### src/rtl/io_uart_tx.sv
// io_uart_tx: memory-mapped UART transmitter with a TX FIFO, serialising 8N1 on o_tx.
// Define UART_TX_PARITY_EN to build the optional even-parity (8E1) frame mode on STATUS[5].
module io_uart_tx #(
    parameter logic [1:0]  XLEN             = 2'b10,
    parameter int          FIFO_DEPTH       = 8,
    parameter logic [15:0] DEFAULT_BAUD_DIV = 16'd867,
    localparam int         W                = 1 << (XLEN + 4)
) (
    input  logic         i_clk,
    input  logic         i_rst,
    input  logic         i_clk_en,
    input  logic         i_io_en_m,
    input  logic         i_sw_m,
    input  logic         i_lw_m,
    input  logic [W-1:0] i_addr_m,
    input  logic [W-1:0] i_wdata_m,
    output logic [W-1:0] o_rdata_m,
    output logic         o_tx,
    output logic         o_irq
);
    localparam int AW = $clog2(FIFO_DEPTH);
    typedef enum logic [2:0] {
        IDLE, START, DATA, STOP
`ifdef UART_TX_PARITY_EN
        , PARITY
`endif
    } state_t;
    state_t        state_q, state_d;
    logic [7:0]    mem_q [FIFO_DEPTH];
    logic [AW-1:0] wr_ptr_q, rd_ptr_q;
    logic [AW:0]   count_q, count_d;
    logic [15:0]   baud_q, div_q, div_d, cnt_q, cnt_d;
    logic [7:0]    shift_q, shift_d;
    logic [2:0]    bit_q, bit_d;
    logic          ovf_q, irq_en_q, tx_q, tx_d, tick, full, empty, push, pop;
    logic          wr_tx, wr_st, wr_bd, par_cfg, unused_bits;
    logic [5:0]    status;
`ifdef UART_TX_PARITY_EN
    logic          par_cfg_q, par_en_q, par_en_d, par_q, par_d;
    assign par_cfg = par_cfg_q;
`else
    assign par_cfg = 1'b0;
`endif
    assign unused_bits = ^{i_addr_m[W-1:5], i_addr_m[2:0], i_wdata_m[W-1:16]};
    assign wr_tx = i_io_en_m & i_clk_en & i_sw_m & (i_addr_m[4:3] == 2'd0);
    assign wr_st = i_io_en_m & i_clk_en & i_sw_m & (i_addr_m[4:3] == 2'd1);
    assign wr_bd = i_io_en_m & i_clk_en & i_sw_m & (i_addr_m[4:3] == 2'd2);
    assign full  = count_q == (AW+1)'(FIFO_DEPTH);
    assign empty = count_q == '0;
    assign pop   = (state_q == IDLE) & ~empty;
    // a pop in the same cycle frees a slot, so a push on a full FIFO is still accepted
    assign push  = wr_tx & (~full | pop);
    assign count_d = count_q + (AW+1)'(push) - (AW+1)'(pop);
    assign status = {par_cfg, irq_en_q, ovf_q, state_q != IDLE, empty, full};
    assign o_rdata_m = ~(i_io_en_m & i_lw_m) ? '0 :
                       i_addr_m[4:3] == 2'd1 ? W'(status) :
                       i_addr_m[4:3] == 2'd2 ? W'(baud_q) : '0;
    assign o_irq = empty & irq_en_q;
    assign o_tx  = tx_q;
    assign tick  = cnt_q == div_q;
    always_comb begin
        state_d = state_q;
        cnt_d   = cnt_q + 16'd1;
        bit_d   = bit_q;
        shift_d = shift_q;
        div_d   = div_q;
`ifdef UART_TX_PARITY_EN
        par_en_d = par_en_q;
        par_d    = par_q;
`endif
        case (state_q)
            IDLE: begin
                cnt_d = '0;
                if (!empty) begin
                    state_d = START;
                    shift_d = mem_q[rd_ptr_q];
                    div_d   = baud_q;
                    bit_d   = '0;
`ifdef UART_TX_PARITY_EN
                    par_en_d = par_cfg_q;
                    par_d    = ^mem_q[rd_ptr_q];
`endif
                end
            end
            START: if (tick) begin
                state_d = DATA;
                cnt_d   = '0;
            end
            DATA: if (tick) begin
                cnt_d   = '0;
                shift_d = shift_q >> 1;
                bit_d   = bit_q + 3'd1;
`ifdef UART_TX_PARITY_EN
                if (bit_q == 3'd7) state_d = par_en_q ? PARITY : STOP;
`else
                if (bit_q == 3'd7) state_d = STOP;
`endif
            end
`ifdef UART_TX_PARITY_EN
            PARITY: if (tick) begin
                state_d = STOP;
                cnt_d   = '0;
            end
`endif
            STOP: if (tick) begin
                state_d = IDLE;
                cnt_d   = '0;
            end
            default: state_d = IDLE;
        endcase
    end
    // line level follows the registered state, so o_tx lags the state by one clock
`ifdef UART_TX_PARITY_EN
    assign tx_d = state_q == START ? 1'b0 : state_q == DATA ? shift_q[0] : state_q == PARITY ? par_q : 1'b1;
`else
    assign tx_d = state_q == START ? 1'b0 : state_q == DATA ? shift_q[0] : 1'b1;
`endif
    always_ff @(posedge i_clk) begin
        if (push) mem_q[wr_ptr_q] <= i_wdata_m[7:0];
    end
    always_ff @(posedge i_clk or negedge i_rst) begin
        if (!i_rst) begin
            state_q  <= IDLE;
            wr_ptr_q <= '0;
            rd_ptr_q <= '0;
            count_q  <= '0;
            baud_q   <= DEFAULT_BAUD_DIV;
            div_q    <= DEFAULT_BAUD_DIV;
            cnt_q    <= '0;
            shift_q  <= '0;
            bit_q    <= '0;
            ovf_q    <= 1'b0;
            irq_en_q <= 1'b0;
            tx_q     <= 1'b1;
`ifdef UART_TX_PARITY_EN
            par_cfg_q <= 1'b0;
            par_en_q  <= 1'b0;
            par_q     <= 1'b0;
`endif
        end else begin
            state_q  <= state_d;
            wr_ptr_q <= wr_ptr_q + AW'(push);
            rd_ptr_q <= rd_ptr_q + AW'(pop);
            count_q  <= count_d;
            div_q    <= div_d;
            cnt_q    <= cnt_d;
            shift_q  <= shift_d;
            bit_q    <= bit_d;
            tx_q     <= tx_d;
            ovf_q    <= (ovf_q & ~(wr_st & i_wdata_m[3])) | (wr_tx & full & ~pop);
            if (wr_st) irq_en_q <= i_wdata_m[4];
            if (wr_bd) baud_q <= i_wdata_m[15:0];
`ifdef UART_TX_PARITY_EN
            if (wr_st) par_cfg_q <= i_wdata_m[5];
            par_en_q <= par_en_d;
            par_q    <= par_d;
`endif
        end
    end
endmodule

### config.mk
export PLATFORM = asap7
export DESIGN_NAME = io_uart_tx
export DESIGN_NICKNAME = d
export VERILOG_FILES = /design/src/rtl/io_uart_tx.sv
export SDC_FILE = /design/constraint.sdc
export NUM_CORES = 1
export LEC_CHECK = 0
export BUFFER_PORTS_ARGS = -buffer_cell BUFx2_ASAP7_75t_R
export CAP_MARGIN = 5
export CORE_MARGIN = 0.5
export CORE_UTILIZATION = 45
export CORNER = BC
export CTS_BUF_LIST = BUFx2_ASAP7_75t_R BUFx4_ASAP7_75t_R BUFx8_ASAP7_75t_R
export DETAILED_ROUTE_END_ITERATION = 6
export PLACE_DENSITY_LB_ADDON = 0.2
export SLEW_MARGIN = 25
export SYNTH_ARGS = -nofsm -noshare
export SYNTH_HDL_FRONTEND = slang
export SYNTH_SLANG_ARGS = --single-unit
### constraint.sdc
# times in ps, capacitances in fF
create_clock -name i_clk -period 710 [get_ports i_clk]
set_input_delay 142 -clock i_clk [delete_from_list [all_inputs] [get_ports i_clk]]
set_output_delay 142 -clock i_clk [all_outputs]
set_load 1 [all_outputs]
# Word level (Yosys, flattened, before mapping)
# Memories as Yosys holds them, arrays and structs flattened.
# Cells that the tools add are included.
# totals
ff_bits,75
latchBits,0
ramBits,64
mem_bits_ro,0
in_bits,134
out_inout_bits,66
wordCells,81
n_memories,1
# memory_table
memory,words,word_bits,read_ports,rd_ports_with_merged_regs,wr,line,text
mem_q,8,8,1,0,1,29,logic [7:0] mem_q [FIFO_DEPTH];
# op_classes
n_addsub,6
mul,0
div,0
magnitude_cmp,0
n_eq_ne,13
n_shift,0
n_mux,21
bitwise_logic,19
reduce_logical,9
# op_table
op,n
16-bit 2-to-1 mux,4
16-bit case mux with 2 select lines,1
3-bit 2-to-1 mux,7
16-bit by 1-bit adder with 16-bit output (second input constant),1
16-bit equality test,1
8-bit 2-to-1 mux,2
8-bit case mux with 2 select lines,1
1-bit AND,13
3-bit case mux with 4 select lines,1
2-bit != test (second input constant),5
3-bit by 1-bit adder with 3-bit output,2
3-bit by 2-bit equality test with 1-bit output (second input constant),2
3-bit case mux with 2 select lines,1
5-bit AND reduction,1
4-bit by 1-bit adder with 4-bit output,1
4-bit equality test (second input constant),1
4-bit logical NOT,1
1-bit 2-to-1 mux,4
1-bit NOT,4
4-bit by 1-bit subtractor with 4-bit output,1
3-bit by 1-bit adder with 3-bit output (second input constant),1
3-bit by 1-bit equality test with 1-bit output (second input constant),1
3-bit equality test (second input constant),1
3-bit logical NOT,1
other kinds (9),10

# Longest topological paths before layout
# Gate-level depths: netlist (run 1).
# logic_depth
word_depth,7
depth_mapped,9
ltp_nobuf,8

# Worst setup path before layout (run 1)
# Ideal clock, no wire load.
# synth_path
kind,in2out
from,input port i_io_en_m
to,output port o_rdata_m[2]
arrival_ps,234.9
required_time_ps,568.0
path_slack_ps,333.1
stages,5
path_buffers,2
cell_sequence,NAND2x1 OR3x1 BUFx2 BUFx2 OAI21x1
# synth_via
elab_chain_len,2
# synth_lines
item,line,text
start: declaration,12,"input logic i_io_en_m,"
1-bit AND,55,assign o_rdata_m = ~(i_io_en_m & i_lw_m) ? '0 :
16-bit 2-to-1 mux,55,
end: declaration,17,"output logic [W-1:0] o_rdata_m,"
# No other way between the ends.

# Worst setup path after layout (run 1)
# layout_path
from,input port i_io_en_m
to,output port o_rdata_m[14]
# Same word-level chain as after synthesis.

==> results of run 1 <==
-- cell type report --
| type | count | area share (%) |
|---|---|---|
| Clock inverter | 14 | 1.991 |
| Sequential cell | 138 | 41.69 |
| Timing Repair Buffer | 43 | 2.823 |
| Multi-Input combinational cell | 449 | 40.96 |
| Inverter | 58 | 2.264 |
| Clock buffer | 18 | 2.654 |
| Tap cell | 110 | 2.862 |
| Tie cell | 122 | 4.762 |
-- cell usage after synthesis (all sizes together) (2+ instances only) --
| cell | count | share of area (%) |
|---|---|---|
| NAND2 | 106 | 9.1 |
| BUF | 95 | 6.8 |
| DFFASRHQN | 74 | 27 |
| OA21 | 69 | 6.9 |
| DFFHQN | 64 | 18 |
| INV | 58 | 2.5 |
| NOR2 | 37 | 3.2 |
| AO21 | 33 | 2.8 |
| OA211 | 29 | 3.3 |
| AND2 | 28 | 2.5 |
| OR3 | 24 | 2.2 |
| AND3 | 21 | 1.8 |
| XOR2 | 20 | 3.1 |
| AOI21 | 15 | 1.7 |
| XNOR2 | 10 | 1.6 |
| OR2 | 9 | 0.80 |
| OR4 | 9 | 0.93 |
| OR5 | 9 | 1.1 |
| AO221 | 7 | 1.0 |
| OAI21 | 7 | 0.80 |
| AND4 | 4 | 0.40 |
| OAI22 | 4 | 0.57 |
| AO32 | 2 | 0.23 |
-- layer usage --
metal | vias to the layer above | track usage, %
M5 | 0 | 2.249
M1 | 2457 | -
M3 | 353 | 18.09
M6 | 0 | 0
M7 | - | 0
M2 | 3604 | 21.92
M4 | 71 | 2.323
-- worst register-to-register path, stage by stage, from the launching register on --
cell	delay [ps]
DFFASRHQNx1	57
NAND2x1	27
NOR2x1	63
AND2x2	43
AO21x1	22
NAND2x1	13
FAx1	16
XNOR2x2	24
XNOR2x2	20
-- state kept, by name (all words and copies together), names as in the netlist --
register  flops
mem_q        64
baud_q       16
cnt_q        16
div_q        16
shift_q       8
count_q       4
bit_q         3
rd_ptr_q      3
wr_ptr_q      3
state_q       2
irq_en_q      1
o_tx          1
ovf_q         1
-- power breakdown --
part	leakage, nW	switching, mW	internal, mW
clock network	3.66	0.132	0.122
logic	44.2	0.0624	0.0867
registers	17.0	0.0424	0.332
-- cell families after synthesis --
kind of cell,synth area share (%)
AO/OA/AOI/OAI,17.83
XOR/XNOR,4.706
adder cells (fa/ha/maj),0.1997
buffers and inverters,9.327
flip-flops,45.69
other,0.08557
AND/OR/NAND/NOR,22.16
-- path summary, 6_finish.rpt --
path                            endpoint  slack (ps)
hold / removal                 div_q[11]          41
max in group asynchronous       div_q[0]         488
min in group asynchronous      cnt_q[15]          97
hold reg to reg                div_q[11]          41
setup / recovery           o_rdata_m[14]         286
setup reg to reg              count_q[2]         410
-- stage by stage --
step                hold slack [ps]  cell area, sq um  utilization [%]  worst slack [ps]  std cells
floorplan                     39.42             107.5                -             333.1        862
global placement              40.55             106.9            47.93             289.2        920
detailed placement            41.01             106.9            47.93             285.4        920
CTS                           41.15             112.1            50.27             285.2        952
global route                  41.95             112.1            50.27             279.3        952
finish                        41.29             112.1            50.27             285.7        952
==> summary.md, run 1 <==
| Metric | Value |
|---|---|
| Post-synthesis sequential area ratio | 45.69% |
| GR Overflow Total | 0 |
| Ys Warns | 1 |
| Buf/Inv on CP | 2 |
| Crit path capture type | primary output |
| Fmax | 2.357 GHz |
| Final setup TNS | 0 ps |
| Hold Crit Depth | 1 |
| R2r startpoint | state_q[1] |
| Family with the most delay on the worst path | simple AND/OR/NAND/NOR gates |
| Routed vias/inst | 6.812 |
| Most frequent cells in the layout | 106 x NAND2x1, 74 x DFFASRHQNx1, 74 x TIEHIx1 |
| M4 wire length | 143 um |
| Largest net degree at the start of global routing | 48 |
| Rows | 55 |
| Status | finished, final reports clean |
| Hold buffer count at CTS | 0 |
| Ports | 200 |
| Reg2reg path depth | 8 |
| Worst EP arrival | 282 ps |
| Root Buffer Master | BUFx4 |
| Critical Path Max Stage Delay | 64 ps |
| FFs w/ async S/R, synth | 53.62% |
| Max H-tree Level | 4 |
| NumNets Final | 964 |
| DRT antenna net count | 0 |
| Iter 0 DRT Violations | 169 |
| FF/Latch Area | 46.71 sq um |
| Share of layout cells above drive strength 1 | 29.69% |
| Launch point of the worst path | i_io_en_m |
| Final Critical Period | 424.4 ps |
| Clk sinks | 138 |
| DR WL/cell | 1.999 um |
| Synth unique cells | 37 |
| Final Wtd Congestion | 0.5743 |
| Mean Syn Cell Area | 0.1378 sq um |
| Post-DP HPWL | 1303 um |
| Vias in the first global route | 6,073 |
| Postcts setup bufs | 0 |
| Max_cap viols | 0 |
| Die Wd | 16.07 um |
| Chip Height | 16.07 um |
| P_leak | 64.82 nW |
| Crit path kind | in -> out |
| Pins Over Slew Limit | 0 |
| M2 WL | 772 um |
| Num CTS Buffers | 17 |
| Max Used Layer | M5 |
| Worst clock skew | 4.965 ps |
| Worst-Margin Slew | 221.8 ps |
| Drt first pass iters | 4 |
| Worst Path Required | 568 ps |
| CP Max Fanout | 16 |
| Worst path slowest cell | OR3x1 |
| PD cells | 6942 nW/um^2 |
| Count of buffers from port buffering | 41 |
| Max-slew headroom | 30.68% |
| Most common cell after layout, fill and taps aside | NAND2x1 |
| CTS clk-pin slew, worst paths | 15 ps |
| M3 routed WL | 935 um |
| Maximum root-to-sink buffer count | 2 |
| Diodes inserted | 0 |
| Post_cts resized | 0 |
| Setup violations, final | 0 |
| Synthesis-to-finish area growth | 9.612% |
| Part of the cycle the worst path needs | 59.77% |
| Via count | 6,485 |
| Total power draw | 0.7779 mW |
| Most used cell, CP | BUFx2 |
| Final Hold Vio Count | 0 |
| Global-route wire length before repair | 3029 um |
| Startpoint Class | input port |
| Min-Delay Startpoint | div_q[11] |
| Multi-input gate area | 45.90 sq um |
| Wirelength, routed | 1903 um |
| Worst-Skew Late Latency | 59 ps |
| DR DRC count | 0 |
| WP depth | 5 |
| RSZ-0062 raised after global routing | no |
| Core area | 222.9 sq um |
| Post-synthesis instance total | 742 |
| Die area | 258.3 sq um |
| Worst VDD drop | 1.692 mV |
| CTS tree | built |
| Tot GR Track Use | 9.100% |
| Cell Area, Synth | 102.2 sq um |
| CP Cell Sequence | BUFx2, NAND2x1, OR3x1, NOR2x1, BUFx2 |
| Number of fillers in the final layout | 1,147 |
| Initial core utilization | 45.86% |
| Synth Register Bits | 138 |
| Ys flop type | DFFASRHQNx1 |
| Tightest Hold Check Type | reg -> reg |
Power figures use the tool's default switching activity.
==> inputs of run 2 (changes only) <==
==> constraint.sdc (replaced) <==
# times in ps, capacitances in fF
create_clock -name i_clk -period 370 [get_ports i_clk]
set_input_delay 74 -clock i_clk [delete_from_list [all_inputs] [get_ports i_clk]]
set_output_delay 74 -clock i_clk [all_outputs]
set_load 1 [all_outputs]
==> run 2 against run 1 <==
Compared with the run above:
- critical endpoint is now o_rdata_m[8]
- via count rose by 1.3%
- count of clock-buffer cells in the layout rose by 1
- sequential share of layout area rose by 0.065 points
- combinational power rose by 92%
- largest cell class unchanged
==> summary.md, run 2 (synthesis gave the netlist of run 1 again) <==
| Metric | Value |
|---|---|
| Die Wd | 16.07 um |
| Rows | 55 |
| P_leak | 65.39 nW |
| Share of layout cells above drive strength 1 | 30.11% |
| CTS clk-pin slew, worst paths | 13 ps |
| Reg2reg setup slack | 108 ps |
| Drt first pass iters | 2 |
| M3 usage | 18.26% |
| Core area | 222.9 sq um |
| Maximum root-to-sink buffer count | 2 |
| Count of buffers from port buffering | 41 |
| M4 Use GR | 2.278% |
| Worst-Skew Late Latency | 59 ps |
| Most common cell after layout, fill and taps aside | NAND2x1 |
| Pins Over Slew Limit | 0 |
| CTS tree | built |
| Most used cell, CP | BUFx2 |
| Max reg flops | 64 |
| Grt M2 use | 21.75% |
| Final Critical Period | 289.2 ps |
| Via count | 6,569 |
| NumNets Final | 969 |
| PD cells | 13,290 nW/um^2 |
| Fmax | 3.457 GHz |
| Diodes inserted | 0 |
| Peak-usage layer in the global routing report | M2 |
| Part of the cycle the worst path needs | 78.17% |
| GR Overflow Total | 0 |
| Tot GR Track Use | 9.159% |
| Worst EP arrival | 215 ps |
| Total power draw | 1.487 mW |
| Setup violations, final | 0 |
| Root Buffer Master | BUFx4 |
| Synthesis-to-finish area growth | 9.441% |
| R2r startpoint | state_q[1] |
| DR DRC count | 0 |
| Placed Instances | 925 |
| Layout Cells excl Fill | 957 |
| Status | finished, final reports clean |
| Largest net degree at the start of global routing | 45 |
| Worst clock skew | 5.267 ps |
| Reg2reg path depth | 8 |
| Post-DP HPWL | 1294 um |
| Final setup TNS | 0 ps |
| RSZ-0062 raised after global routing | no |
| Wirelength, routed | 1904 um |
| Routed vias/inst | 6.864 |
| Clk sinks | 138 |
| CP Cell Sequence | BUFx2, NAND2x1, OR3x1, NOR2x1, BUFx2 |
| Worst path slowest cell | OR3x1 |
| DR WL/cell | 1.990 um |
| CP Max Fanout | 16 |
| Min-Delay Startpoint | i_addr_m[3] |
| Post_cts resized | 0 |
| Tightest Hold Check Type | in -> reg |
| Num CTS Buffers | 17 |
| DRT antenna net count | 0 |
| Final Wtd Congestion | 0.5793 |
| Worst VDD drop | 3.748 mV |
| Max_cap viols | 0 |
| Startpoint Class | input port |
| Crit path capture type | primary output |
| Largest Register | mem_q |
| Die area | 258.3 sq um |
| Worst Path Required | 296 ps |
| Vias in the first global route | 6,030 |
| Setup WS pre-CTS | 82.01 ps |
| Chip Height | 16.07 um |
| Postcts setup bufs | 0 |
| Hold slack | 26.22 ps |
| Reg-to-Reg End | count_q[2] |
| Max H-tree Level | 4 |
| Worst-Margin Slew | 161.3 ps |
| Ports | 200 |
| Most frequent cells in the layout | 106 x NAND2x1, 74 x DFFASRHQNx1, 74 x TIEHIx1 |
| Number of fillers in the final layout | 1,175 |
| Global-route wire length before repair | 3028 um |
| Crit path kind | in -> out |
| Iter 0 DRT Violations | 149 |
| Hold buffer count at CTS | 0 |
| Initial core utilization | 45.86% |
| Final Hold Vio Count | 0 |
| Final WS setup | 80.77 ps |
| Max-slew headroom | 49.60% |
| Worst Hold Path EP | ovf_q |
| Critical Path Max Stage Delay | 66 ps |
| Hold Crit Depth | 2 |
run 2: area by class of cell:
| cell class | count | area, sq um | share of cell area (%) |
|---|---|---|---|
| Clock buffer | 19 | 3.149 | 2.815 |
| Clock inverter | 13 | 1.385 | 1.238 |
| Inverter | 58 | 2.537 | 2.267 |
| Multi-Input combinational cell | 449 | 45.90 | 41.02 |
| Sequential cell | 138 | 46.71 | 41.75 |
| Tap cell | 110 | 3.208 | 2.867 |
| Tie cell | 122 | 5.336 | 4.769 |
| Timing Repair Buffer | 48 | 3.660 | 3.271 |
run 2: per-stage QoR:
step / utilization [%] / cell area (sq um)
3_3_place_gp: 48.16 / 107.4
2_1_floorplan: - / 107.5
5_1_grt: 50.19 / 111.9
6_report: 50.19 / 111.9
4_1_cts: 50.19 / 111.9
3_5_place_dp: 48.16 / 107.4
run 2: per-layer routing:
metal	vias up	wire (um)	part of all wire (%)
M6	0	0	0
M7	-	0	0
M3	315	947	50
M2	3705	765	40
M1	2467	-	-
M4	82	128	6.7
M5	0	62	3.3
run 2: where the power goes:
group | internal, mW | switching, mW | total (mW)
Clock | 0.241 | 0.242 | 0.483
Combinational | 0.167 | 0.119 | 0.286
Sequential | 0.638 | 0.0804 | 0.718
Total | 1.05 | 0.442 | 1.49
run 2: worst max-delay path: cells and delay by family:
| family | cells | cell delay [ps] |
|---|---|---|
| and+or+nand+nor | 3 | 97 |
| buffers and inverters | 2 | 33 |
run 2: worst max-delay path by stage:
stage	slack (ps)	from	endpoint	depth (start not counted)
after floorplan	114	i_clk_en	count_q[2]	9
after global placement	84	i_io_en_m	o_rdata_m[2]	5
after detailed placement	82	i_io_en_m	o_rdata_m[5]	5
after CTS	82	i_io_en_m	o_rdata_m[5]	5
after global routing	75	i_io_en_m	o_rdata_m[5]	5
final	81	i_io_en_m	o_rdata_m[8]	5
